===== src/rtl/seg_pkg.sv =====
// Shared definitions for the multiplexed seven-segment driver:
// the active-low hex glyph table, the blank pattern and a digit-index width helper.
package seg_pkg;

    localparam logic [6:0] SEG_BLANK = 7'h7F;

    // Segment order g..a, active-low; entry n is the glyph for hex digit n.
    localparam logic [15:0][6:0] SEG_GLYPHS = {
        7'h0E, 7'h06, 7'h21, 7'h46, 7'h03, 7'h08, 7'h10, 7'h00,
        7'h78, 7'h02, 7'h12, 7'h19, 7'h30, 7'h24, 7'h79, 7'h40
    };

    function automatic int unsigned idx_width(input int unsigned digits);
        return (digits <= 32'd1) ? 32'd1 : $clog2(digits);
    endfunction

endpackage


===== src/rtl/seg_hex_decode.sv =====
// Combinational hex nibble to active-low seven-segment glyph decoder.
module seg_hex_decode
    import seg_pkg::*;
(
    input  logic [3:0] i_nibble,
    output logic [6:0] o_glyph
);

    // Table lookup of the glyph for the incoming nibble.
    always_comb begin
        o_glyph = SEG_GLYPHS[i_nibble];
    end

endmodule


===== src/rtl/seg_display_mux.sv =====
// Multiplexed common-anode seven-segment driver with per-digit enable, decimal
// points, brightness PWM and frame-latched shadows. Optional macro: SEG_LZB_EN.
module seg_display_mux
    import seg_pkg::*;
#(
    parameter int unsigned DIGITS      = 8,
    parameter int unsigned DWELL       = 8192,
    parameter int unsigned BRIGHT_BITS = 4
) (
    input  logic                     clk,
    input  logic                     reset_n,
    input  logic [4*DIGITS-1:0]      data,
    input  logic [DIGITS-1:0]        dp,
    input  logic [DIGITS-1:0]        digit_en,
    input  logic [BRIGHT_BITS-1:0]   brightness,
    output logic [6:0]               seg,
    output logic                     dp_out,
    output logic [DIGITS-1:0]        strobe,
    output logic                     frame_start
);

    localparam int unsigned IW = idx_width(DIGITS);
    localparam int unsigned DW = (DWELL > 1) ? $clog2(DWELL) : 1;
    localparam logic [IW-1:0] IDX_TOP   = IW'(DIGITS - 1);
    localparam logic [DW-1:0] DWELL_END = DW'(DWELL - 1);

    logic [DW-1:0]          r_dwell;
    logic [IW-1:0]          r_idx;
    logic [BRIGHT_BITS-1:0] r_pwm;
    logic                   r_new_frame;
    logic [4*DIGITS-1:0]    r_sh_data;
    logic [DIGITS-1:0]      r_sh_dp;
    logic [DIGITS-1:0]      r_sh_en;
    logic [6:0]             r_seg;
    logic                   r_dp_out;
    logic [DIGITS-1:0]      r_strobe;
    logic                   r_frame_start;

    logic                   w_dwell_end;
    logic                   w_wrap;
    logic [3:0]             w_nibble;
    logic [6:0]             w_glyph;
    logic                   w_bright_on;
    logic                   w_lzb_blank;
    logic                   w_lit;
    logic [6:0]             w_seg_nxt;
    logic                   w_dp_nxt;
    logic [DIGITS-1:0]      w_strobe_nxt;

    assign w_dwell_end = (r_dwell == DWELL_END);
    assign w_wrap      = w_dwell_end && (r_idx == IW'(0));

    // Dwell, scan index and PWM counters; r_new_frame marks the first cycle of a frame.
    always_ff @(posedge clk or negedge reset_n) begin
        if (!reset_n) begin
            r_dwell     <= DW'(0);
            r_idx       <= IDX_TOP;
            r_pwm       <= BRIGHT_BITS'(0);
            r_new_frame <= 1'b0;
        end else begin
            r_pwm       <= r_pwm + BRIGHT_BITS'(1);
            r_new_frame <= w_wrap;
            if (w_dwell_end) begin
                r_dwell <= DW'(0);
                r_idx   <= (r_idx == IW'(0)) ? IDX_TOP : r_idx - IW'(1);
            end else begin
                r_dwell <= r_dwell + DW'(1);
            end
        end
    end

    // Shadow registers only move on the frame boundary so a frame never tears.
    always_ff @(posedge clk or negedge reset_n) begin
        if (!reset_n) begin
            r_sh_data <= '0;
            r_sh_dp   <= '0;
            r_sh_en   <= '0;
        end else if (w_wrap) begin
            r_sh_data <= data;
            r_sh_dp   <= dp;
            r_sh_en   <= digit_en;
        end else begin
            r_sh_data <= r_sh_data;
            r_sh_dp   <= r_sh_dp;
            r_sh_en   <= r_sh_en;
        end
    end

    assign w_nibble = r_sh_data[4*r_idx +: 4];

    seg_hex_decode u_decode (
        .i_nibble (w_nibble),
        .o_glyph  (w_glyph)
    );

`ifdef SEG_LZB_EN
    logic [DIGITS-1:0] w_zero_run;

    // w_zero_run[i]: shadow nibble i and every nibble above it are zero.
    always_comb begin
        logic v_run;
        v_run      = 1'b1;
        w_zero_run = '0;
        for (int i = int'(DIGITS) - 1; i >= 0; i--) begin
            v_run         = v_run && (r_sh_data[4*i +: 4] == 4'h0);
            w_zero_run[i] = v_run;
        end
    end

    assign w_lzb_blank = (r_idx != IW'(0)) && w_zero_run[r_idx] && !r_sh_dp[r_idx];
`else
    assign w_lzb_blank = 1'b0;
`endif

    assign w_bright_on = (&brightness) || (r_pwm < brightness);
    assign w_lit       = r_sh_en[r_idx] && w_bright_on && !w_lzb_blank;

    // Next output values; the anode stays off on the first cycle of every dwell.
    always_comb begin
        w_seg_nxt    = SEG_BLANK;
        w_dp_nxt     = 1'b1;
        w_strobe_nxt = {DIGITS{1'b1}};
        if (w_lit) begin
            w_seg_nxt = w_glyph;
            w_dp_nxt  = ~r_sh_dp[r_idx];
            if (r_dwell != DW'(0)) begin
                w_strobe_nxt = ~(DIGITS'(1) << r_idx);
            end else begin
                w_strobe_nxt = {DIGITS{1'b1}};
            end
        end else begin
            w_seg_nxt    = SEG_BLANK;
            w_dp_nxt     = 1'b1;
            w_strobe_nxt = {DIGITS{1'b1}};
        end
    end

    // Output register stage.
    always_ff @(posedge clk or negedge reset_n) begin
        if (!reset_n) begin
            r_seg         <= SEG_BLANK;
            r_dp_out      <= 1'b1;
            r_strobe      <= {DIGITS{1'b1}};
            r_frame_start <= 1'b0;
        end else begin
            r_seg         <= w_seg_nxt;
            r_dp_out      <= w_dp_nxt;
            r_strobe      <= w_strobe_nxt;
            r_frame_start <= r_new_frame;
        end
    end

    assign seg         = r_seg;
    assign dp_out      = r_dp_out;
    assign strobe      = r_strobe;
    assign frame_start = r_frame_start;

endmodule

===== config.mk =====
export PLATFORM = asap7
export DESIGN_NAME = seg_display_mux
export DESIGN_NICKNAME = d
export VERILOG_FILES = /design/src/rtl/seg_pkg.sv /design/src/rtl/seg_hex_decode.sv /design/src/rtl/seg_display_mux.sv
export SDC_FILE = /design/constraint.sdc
export NUM_CORES = 1
export LEC_CHECK = 0
export BUFFER_PORTS_ARGS = -buffer_cell BUFx2_ASAP7_75t_R
export CELL_PAD_IN_SITES_DETAIL_PLACEMENT = 1
export CELL_PAD_IN_SITES_GLOBAL_PLACEMENT = 1
export CORE_MARGIN = 1.5
export CORE_UTILIZATION = 52
export CORNER = BC
export CTS_BUF_LIST = BUFx8_ASAP7_75t_R
export DETAILED_ROUTE_END_ITERATION = 7
export GPL_TIMING_DRIVEN = 1
export PLACE_DENSITY = 0.93
export SYNTH_ARGS = -nofsm -noshare
export SYNTH_HDL_FRONTEND = slang
export SYNTH_HIERARCHICAL = 1
export SYNTH_MINIMUM_KEEP_SIZE = 0
export SYNTH_SLANG_ARGS = --single-unit

===== constraint.sdc =====
# times in ps, capacitances in fF
create_clock -name clk -period 740 [get_ports clk]
set_input_delay 148 -clock clk [delete_from_list [all_inputs] [get_ports clk]]
set_output_delay 148 -clock clk [all_outputs]
set_load 5 [all_outputs]

==> results of run 1 <==
[logic make-up (layout without fill, tap and decap cells)]
| kind of cell | count (synthesis) | after routing | synth area share (%) |
|---|---|---|---|
| DFF | 86 | 86 | 52.6 |
| AOI/OAI and AO/OA | 104 | 104 | 18.4 |
| and+or+nand+nor | 128 | 128 | 18.9 |
| xor gates and xnor gates | 15 | 15 | 3.88 |
| other | 1 | 86 | 0.0705 |
| buffers and inverters | 53 | 120 | 5.99 |
| adders and majority gates | 1 | 1 | 0.212 |
[worst max-delay path by stage]
stage / from / end
floorplan: brightness[2] / strobe[4]
global placement: r_idx[1] / seg[6]
detailed placement: r_idx[1] / seg[6]
CTS: r_idx[1] / seg[6]
global route: r_idx[1] / seg[6]
finish: r_idx[1] / seg[6]
[placed cells by master (no fill, tap or decap), types with 2 or more instances in the layout]
cell	instances
OA21x2	51
OR3x1	11
AO221x1	2
OAI22x1	6
OR4x1	11
NAND2x1	51
XOR2x2	12
BUFx8	11
AND4x1	6
XNOR2x2	3
AOI21x1	2
OR2x2	15
AND3x1	5
AND2x4	4
AO21x2	4
AO21x1	20
INVx2	4
INVx1	30
DFFASRHQNx1	86
INVx3	2
AO211x2	2
OA222x2	2
TIEHIx1	86
AND2x2	18
AO22x1	3
NOR2x1	5
BUFx3	2
BUFx2	70
OAI21x1	5
OA211x2	5
[sequential cells by signal (all words and copies together) (netlist names)]
signal       count
r_pwm            4
r_new_frame      1
dp_out           1
r_dwell         13
r_sh_data       32
frame_start      1
seg              7
r_sh_dp          8
r_idx            3
r_sh_en          8
strobe           8
[metrics by stage]
step                instances  instance area [sq um]  hold slack, ps  power [mW]  util (%)
global route              620                   73.4            33.0       0.259      62.3
detailed placement        604                   71.2            32.3       0.125      60.4
CTS                       620                   73.4            32.6       0.253      62.3
finish                    620                   73.4            32.0       0.253      62.3
floorplan                 473                   65.7            30.8       0.114         -
global placement          604                   71.2            32.5       0.125      60.4
[cells in the mapped netlist, types with 2 or more instances]
| cell | n |
|---|---|
| AND3x1 | 5 |
| DFFASRHQNx1 | 86 |
| BUFx3 | 3 |
| AND2x2 | 18 |
| OR4x1 | 12 |
| XOR2x2 | 12 |
| OA222x2 | 2 |
| AO221x1 | 2 |
| BUFx6f | 6 |
| AND4x1 | 6 |
| OR3x1 | 11 |
| AO21x2 | 4 |
| OA211x2 | 5 |
| NAND2x1 | 51 |
| OAI22x1 | 6 |
| INVx1 | 29 |
| AOI21x1 | 2 |
| AO22x1 | 3 |
| BUFx2 | 11 |
| AO21x1 | 20 |
| AO211x2 | 2 |
| OAI21x1 | 5 |
| OA21x2 | 51 |
| NOR2x1 | 5 |
| OR2x2 | 15 |
| AND2x4 | 4 |
| XNOR2x2 | 3 |
[power by group through the flow]
stage | clock network [mW] | registers (mW) | logic, mW
floorplan | 0 | 0.110 | 0.00413
global placement | 0 | 0.110 | 0.0145
detailed placement | 0 | 0.110 | 0.0146
CTS | 0.131 | 0.108 | 0.0147
global route | 0.136 | 0.108 | 0.0159
finish | 0.130 | 0.108 | 0.0148
[critical path, stage by stage (launching register included)]
cell and delay [ps]:
DFFASRHQNx1 99, INVx1 61, NAND2x1 50, OA222x2 38
AND2x2 16, AOI21x1 20, INVx1 21, AND3x1 26
AO21x1 13, AO21x1 13, OR2x2 14
[per-layer routing]
layer / share of wire (%) / global-route usage [%] / vias up
M4: 9.0 / 2.60 / 37
M5: 3.6 / 2.59 / 0
M3: 49 / 14.7 / 220
M1: - / - / 1510
M6: 0 / 0 / 0
M7: 0 / 0 / -
M2: 38 / 17.2 / 2246
[cell type report]
type | instances | area [sq um] | share of cell area (%)
clock buffer | 11 | 1.92 | 2.62
clock inverter | 5 | 0.292 | 0.397
inverter | 32 | 1.52 | 2.07
multi-input combinational | 248 | 25.7 | 35.0
sequential | 86 | 32.6 | 44.4
tap | 80 | 2.33 | 3.18
tie | 86 | 3.76 | 5.13
timing repair buffer | 72 | 5.28 | 7.19
==> results.sh, run 1 <==
export IMPL_finalSetupTns_ps=0
export IMPL_rsz0062_at_grt="false"
export IMPL_relSlewSlack_pct=52.8
export IMPL_grt_overflow_total=0
export IMPL_cts_tree="built"
export IMPL_hpwl_microns=871
export IMPL_ys_flop_type="DFFASRHQNx1"
export IMPL_num_antenna_cells=0
export IMPL_p_seq_share_pct=42.6
export IMPL_synth_area_sq_um=62.0
export IMPL_critical_path_max_fanout=26
export IMPL_fp_row_count=40
export IMPL_viasPerCell=6.47
export IMPL_post_cts_resized=0
export IMPL_worstMarginPinSlew_ps=151
export IMPL_min_period_ps=387
export IMPL_synth_top_area_share_pct=52.6
export IMPL_regToRegStartpoint="r_idx[1]"
export IMPL_layout_drive_gt1_share_pct=38.7
export IMPL_die_w_microns=13.9
export IMPL_fillers=844
export IMPL_cp_end_kind="flip-flop"
export IMPL_holdPathEnd="frame_start"
export IMPL_clkPwrFrac_pct=51.5
export IMPL_drv_slew=0
export IMPL_die_h_microns=13.9
export IMPL_grt_max_degree=56
export IMPL_combinationalPowerShare_pct=5.9
export IMPL_vias=4013
export IMPL_grt_pass1_wl_microns=1920
export IMPL_avgSynthCellArea_sq_um=0.160
export IMPL_track_usage_pct=7.55
export IMPL_synth_seq_area_share_pct=52.6
export IMPL_nets=589
export IMPL_status="completed"
export IMPL_cts_hold_fix_buffers=0
export IMPL_synthTopCellsByArea="DFFASRHQNx1 (53%), OA21x2 (8.4%), NAND2x1 (7.2%), XOR2x2 (3.1%), AO21x1 (2.8%)"
export IMPL_p_sw_mw=0.0705
export IMPL_final_period_utilization_pct=52.3
export IMPL_grt_pass1_vias=3814
export IMPL_ys_types=36
export IMPL_p_sw_share_pct=27.9
export IMPL_hold_viol=0
export IMPL_yosysTopAreaCell="DFFASRHQNx1"
export IMPL_start_kind="flip-flop"
export IMPL_required_ps=767
export IMPL_clock_latency_ps=41
export IMPL_drtIter0Drc=129
export IMPL_holdPathStages=1
export IMPL_start_util_pct=52.6
export IMPL_cts_made_buffers=9
export IMPL_ys_ff_latch=86
export IMPL_first_pass_iters=4
export IMPL_synthCells=388
export IMPL_route_m3_wl_microns=580
export IMPL_cts_htree_levels=3
export IMPL_post_route_drc_count=0
export IMPL_crit_type="reg2reg"
export IMPL_reg2reg_slack_ps=353
export IMPL_yosysWarnings=33
export IMPL_cts_sinks=86
export IMPL_place_ws_ps=354
export IMPL_cp_arrival_ps=414
export IMPL_cap_violations=0
export IMPL_hp_start="r_new_frame"
export IMPL_drt_wirelength_per_cell_microns=1.90
export IMPL_gp_congestion=0.523
export IMPL_worst_r2r_endpoint="seg[6]"
export IMPL_portBuffers=70
export IMPL_setup_violations=0
export IMPL_skew_ps=3.16
export IMPL_async_flop_share_pct=100
export IMPL_intPower_mw=0.182
export IMPL_antenna_left=0
export IMPL_areaGrowthSynthToFinish_pct=18.3
export IMPL_setup_ws_ps=353
export IMPL_routed_wl_m4_microns=106
export IMPL_wl_microns=1180
export IMPL_peakVddDrop_mv=1.66
export IMPL_hold_class="reg2reg"
export IMPL_clock_path_buffers=2
export IMPL_r2r_cells=10
export IMPL_p_leak_nw=38.3
export IMPL_core_sq_um=118
export IMPL_die_area_sq_um=194
export IMPL_boundaryPins=71
export IMPL_p_per_area_nw_per_um2=3440
export IMPL_fmax_ghz=2.58
export IMPL_root_buffer="BUFx8"
export IMPL_cts_setup_buffers=0
export IMPL_cts_reportedPaths_clkPinSlew_ps=14
export IMPL_routedLengthm2_microns=451
Note: power is estimated with default switching activity, not from simulation.
==> inputs of run 2 (changes only) <==
- CORE_UTILIZATION: 52 -> 44
- PLACE_DENSITY: 0.93 -> 0.84
- clock period: 740 -> 350 ps (I/O delays scaled with it)
==> run 2 against run 1 <==
Compared with the run above:
- cell area up 0.97%
- register-to-register slack worse by 310 ps
- setup slack worse by 310 ps
- die area up 14%
- critical path type unchanged
- highest routed layer unchanged
==> results.sh, run 2 (same netlist as run 1, synthesis figures left out) <==
export IMPL_start_util_pct=45.2
export IMPL_drv_slew=0
export IMPL_rsz0062_at_grt="false"
export IMPL_routed_wl_m4_microns=101
export IMPL_critical_path_max_fanout=16
export IMPL_cts_reportedPaths_clkPinSlew_ps=12
export IMPL_fmax_ghz=3.29
export IMPL_portBuffers=70
export IMPL_largest_reg_flops=32
export IMPL_wl_microns=1190
export IMPL_nets=595
export IMPL_intPower_mw=0.383
export IMPL_die_w_microns=14.9
export IMPL_clock_latency_ps=41
export IMPL_die_h_microns=14.9
export IMPL_p_sw_share_pct=26.9
export IMPL_cts_htree_levels=3
export IMPL_required_ps=376
export IMPL_grt_max_degree=45
export IMPL_skew_ps=2.89
export IMPL_status="completed"
export IMPL_final_util_pct=54.0
export IMPL_areaGrowthSynthToFinish_pct=19.5
export IMPL_layout_drive_gt1_share_pct=38.9
export IMPL_p_seq_share_pct=43.4
export IMPL_hpwl_microns=923
export IMPL_top_regs="r_sh_data x32, r_dwell x13"
export IMPL_grt_pass1_wl_microns=1980
export IMPL_route_m3_wl_microns=553
export IMPL_min_period_ps=304
export IMPL_gp_congestion=0.522
export IMPL_fp_row_count=43
export IMPL_p_leak_nw=39.3
export IMPL_worstMarginPinSlew_ps=175
export IMPL_cts_hold_fix_buffers=0
export IMPL_setup_violations=0
export IMPL_routedLengthm2_microns=483
export IMPL_final_period_utilization_pct=86.9
export IMPL_root_buffer="BUFx8"
export IMPL_grt_pass1_vias=3941
export IMPL_die_area_sq_um=221
export IMPL_viasPerCell=6.38
export IMPL_num_antenna_cells=0
export IMPL_relSlewSlack_pct=45.4
export IMPL_setup_ws_ps=46.0
export IMPL_drtIter0Drc=115
export IMPL_combinationalPowerShare_pct=6.0
export IMPL_cp_arrival_ps=330
export IMPL_track_usage_pct=6.77
export IMPL_cts_sinks=86
export IMPL_cp_end_kind="flip-flop"
export IMPL_cts_setup_buffers=0
export IMPL_peakVddDrop_mv=2.72
export IMPL_first_pass_iters=2
export IMPL_drt_wirelength_per_cell_microns=1.89
export IMPL_finalSetupTns_ps=0
export IMPL_cap_violations=0
export IMPL_clock_path_buffers=2
export IMPL_vias=4025
export IMPL_hold_viol=0
export IMPL_post_cts_resized=0
export IMPL_boundaryPins=71
export IMPL_finalPower_mw=0.525
export IMPL_p_per_area_nw_per_um2=7080
export IMPL_clkPwrFrac_pct=50.6
export IMPL_place_ws_ps=49.9
export IMPL_fillers=926
export IMPL_final_cell_mix="DFFASRHQNx1 (86), TIEHIx1 (86), BUFx2 (70)"
export IMPL_hold_class="reg2reg"
export IMPL_p_sw_mw=0.141
export IMPL_start_kind="flip-flop"
export IMPL_antenna_left=0
export IMPL_largest_register="r_sh_data"
export IMPL_post_route_drc_count=0
export IMPL_cts_tree="built"
export IMPL_core_sq_um=137
export IMPL_crit_type="reg2reg"
export IMPL_grt_overflow_total=0
export IMPL_cts_made_buffers=9
## run 2: cell count changes in the layout (fill, tap and decap cells not counted)
cell / delta
BUFx3: +4
BUFx6f: +2
INVx1: +2
INVx2: -2
INVx3: -1
## run 2: area by class of cell
type                    count  area [sq um]  area share [%]
repair buffers             78          5.92            7.99
clock inverters             4         0.190           0.256
well taps                  86          2.51            3.38
clock buffers              11          1.92            2.60
inverters                  32          1.52            2.05
flip-flops and latches     86          32.6            44.0
multi-input cells         248          25.7            34.7
tie cells                  86          3.76            5.08
## run 2: final timing paths
check,slack [ps],startpoint,to,depth (start not counted)
setup reg to reg,46,r_idx[0],seg[6],9
setup / recovery,46,r_idx[0],seg[6],9
max in group asynchronous,197,reset_n,r_sh_data[18],2
hold / removal,32,r_new_frame,frame_start,1
hold reg to reg,32,r_new_frame,frame_start,1
min in group asynchronous,56,reset_n,r_pwm[1],1
## run 2: routing by layer
metal / vias to the layer above / GRT usage, % / share of wire [%]
M7: - / 0 / 0
M6: 0 / 0 / 0
M5: 0 / 3.17 / 4.7
M4: 42 / 1.97 / 8.5
M3: 225 / 12.4 / 46
M2: 2237 / 15.8 / 40
M1: 1521 / - / -
## run 2: through the flow
step,instance area (sq um),instances,hold WS [ps]
CTS,74.1,631,32.3
finish,74.1,631,32.1
global route,74.1,631,34.4
detailed placement,72.0,616,32.0
floorplan,65.7,473,30.8
global placement,72.0,616,32.2
## run 2: power groups by stage
stage          sequential [mW]  combinational, mW  clock (mW)
3_5_place_dp             0.233             0.0314           0
2_1_floorplan            0.233            0.00870           0
3_3_place_gp             0.233             0.0312           0
6_report                 0.228             0.0316       0.266
5_1_grt                  0.227             0.0341       0.280
4_1_cts                  0.228             0.0314       0.268
## run 2: worst max-delay path, cell delays in order (launching register included)
cell         delay, ps
DFFASRHQNx1         80
NAND2x1             50
OA222x2             37
AND2x2              16
AOI21x1             20
INVx1               20
AND3x1              25
AO21x1              13
AO21x1              13
OR2x2               14
==> inputs of run 3 (changes only) <==
- REMOVE_ABC_BUFFERS: unset -> 1
==> run 3 against run 2 <==
Compared with the run above:
- count of clock-buffer cells in the layout is 1 lower
- utilization hardly changed
- flip-flop and latch count stayed put
- first-iteration DRC count is 8.7% higher
- critical path depth is 3 lower
- sequential share of layout area hardly changed
- sequential power hardly changed
- critical endpoint is now r_sh_data[29]
==> results.sh, run 3 (same netlist as run 1, synthesis figures left out) <==
export IMPL_hold_viol=0
export IMPL_vias=4032
export IMPL_cpLargestDelayFamily="simple AND/OR/NAND/NOR gates"
export IMPL_root_buffer="BUFx8"
export IMPL_setup_violations=0
export IMPL_hold_class="reg2reg"
export IMPL_slowest_stage="DFFASRHQNx1"
export IMPL_cts_hold_fix_buffers=0
export IMPL_grt_pass1_wl_microns=1990
export IMPL_largest_reg_flops=32
export IMPL_rsz0062_at_grt="false"
export IMPL_finalSetupTns_ps=0
export IMPL_p_per_area_nw_per_um2=7030
export IMPL_drtIter0Drc=125
export IMPL_timing_critical_path_from="r_dwell[0]"
export IMPL_critical_path_max_fanout=63
export IMPL_cts_made_buffers=9
export IMPL_final_cell_mix="DFFASRHQNx1 (86), TIEHIx1 (86), BUFx2 (70)"
export IMPL_regToRegStartpoint="r_dwell[0]"
export IMPL_cts_sinks=86
export IMPL_crit_path_max_incr_delay_ps=57
export IMPL_die_area_sq_um=221
export IMPL_status="completed"
export IMPL_grt_pass1_vias=3997
export IMPL_post_cts_resized=0
export IMPL_nets=596
export IMPL_skew_ps=3.35
export IMPL_post_route_drc_count=0
export IMPL_worstMarginPinSlew_ps=176
export IMPL_drt_wirelength_per_cell_microns=1.91
export IMPL_final_period_utilization_pct=89.2
export IMPL_worstPathCellList="OR5x1 > OR4x1 > OR4x2 > BUFx6f > INVx3 > AO21x2"
export IMPL_fmax_ghz=3.20
export IMPL_track_usage_pct=6.87
export IMPL_hp_start="r_new_frame"
export IMPL_num_antenna_cells=0
export IMPL_start_kind="flip-flop"
export IMPL_peakVddDrop_mv=2.88
export IMPL_cp_arrival_ps=340
export IMPL_crit_buf_inv=2
export IMPL_relSlewSlack_pct=45.0
export IMPL_die_w_microns=14.9
export IMPL_cts_setup_buffers=0
export IMPL_layout_drive_gt1_share_pct=39.4
export IMPL_hpwl_microns=940
export IMPL_gp_congestion=0.537
export IMPL_cp_end_kind="flip-flop"
export IMPL_final_cells=632
export IMPL_min_period_ps=312
export IMPL_first_pass_iters=2
export IMPL_dp_cells=617
export IMPL_cts_htree_levels=3
export IMPL_crit_type="reg2reg"
export IMPL_largest_register="r_sh_data"
export IMPL_areaGrowthSynthToFinish_pct=19.4
export IMPL_portBuffers=70
export IMPL_clock_path_buffers=2
export IMPL_grt_max_degree=64
export IMPL_cts_reportedPaths_clkPinSlew_ps=13
export IMPL_drv_slew=0
export IMPL_cts_tree="built"
export IMPL_p_leak_nw=39.2
export IMPL_viasPerCell=6.38
export IMPL_grt_overflow_total=0
export IMPL_start_util_pct=45.2
export IMPL_clock_latency_ps=42
export IMPL_cap_violations=0
export IMPL_die_h_microns=14.9
export IMPL_required_ps=377
export IMPL_core_sq_um=137
export IMPL_fp_row_count=43
export IMPL_wl_microns=1210
export IMPL_top_regs="r_sh_data x32, r_dwell x13"
export IMPL_boundaryPins=71
export IMPL_antenna_left=0
[run 3: cell count changes in the layout (fill, tap and decap cells not counted)]
cell,change
BUFx3,+2
INVx4,+1
BUFx6f,-1
INVx1,-2
INVx2,+1
INVx3,+1
BUFx8,-1
[run 3: layer usage]
layer  up-vias  global-route usage [%]  wire, microns
M3         225                    13.5            591
M6           0                       0              0
M1        1523                       -              -
M2        2235                    14.4            447
M7           -                       0              0
M5           0                    3.17             61
M4          49                    2.63            108
[run 3: power breakdown]
group / switching [mW] / internal (mW)
Combinational: 0.0204 / 0.0115
Clock: 0.127 / 0.134
Sequential: 0 / 0.228
[run 3: stage by stage]
stage | setup slack, ps | hold WS (ps) | power (mW) | utilization, % | area, sq um
floorplan | -96.3 | 30.8 | 0.242 | - | 63.5
global placement | 58.2 | 31.1 | 0.265 | 52.4 | 72.0
detailed placement | 56.3 | 31.9 | 0.265 | 52.4 | 72.0
CTS | 57.0 | 32.2 | 0.524 | 54.0 | 74.1
global route | 39.3 | 32.2 | 0.539 | 54.0 | 74.1
finish | 37.8 | 31.7 | 0.521 | 54.0 | 74.1
[run 3: worst register-to-register path, delay by kind of cell, from the launching register on]
kind / cells / stage delay, ps
AND/OR/NAND/NOR: 3 / 137
flip-flops: 1 / 57
buffers and inverters: 2 / 85
AO/OA/AOI/OAI: 1 / 21
[run 3: cell type report]
cell class	count	area, sq um
clock buffer	10	1.75
clock inverter	5	0.321
fill	933	63.2
inverter	32	1.52
multi-input combinational	248	25.7
sequential	86	32.6
tap	86	2.51
tie	86	3.76
timing repair buffer	79	5.95
[run 3: worst paths after layout]
path	cells after the start	slack [ps]	end
worst max-delay path	6	38	r_sh_data[29]
worst min-delay path	1	32	frame_start
worst max register to register	6	38	r_sh_data[29]
worst min register to register	1	32	frame_start
max in group asynchronous	2	201	r_sh_en[7]
min in group asynchronous	1	46	r_sh_en[4]
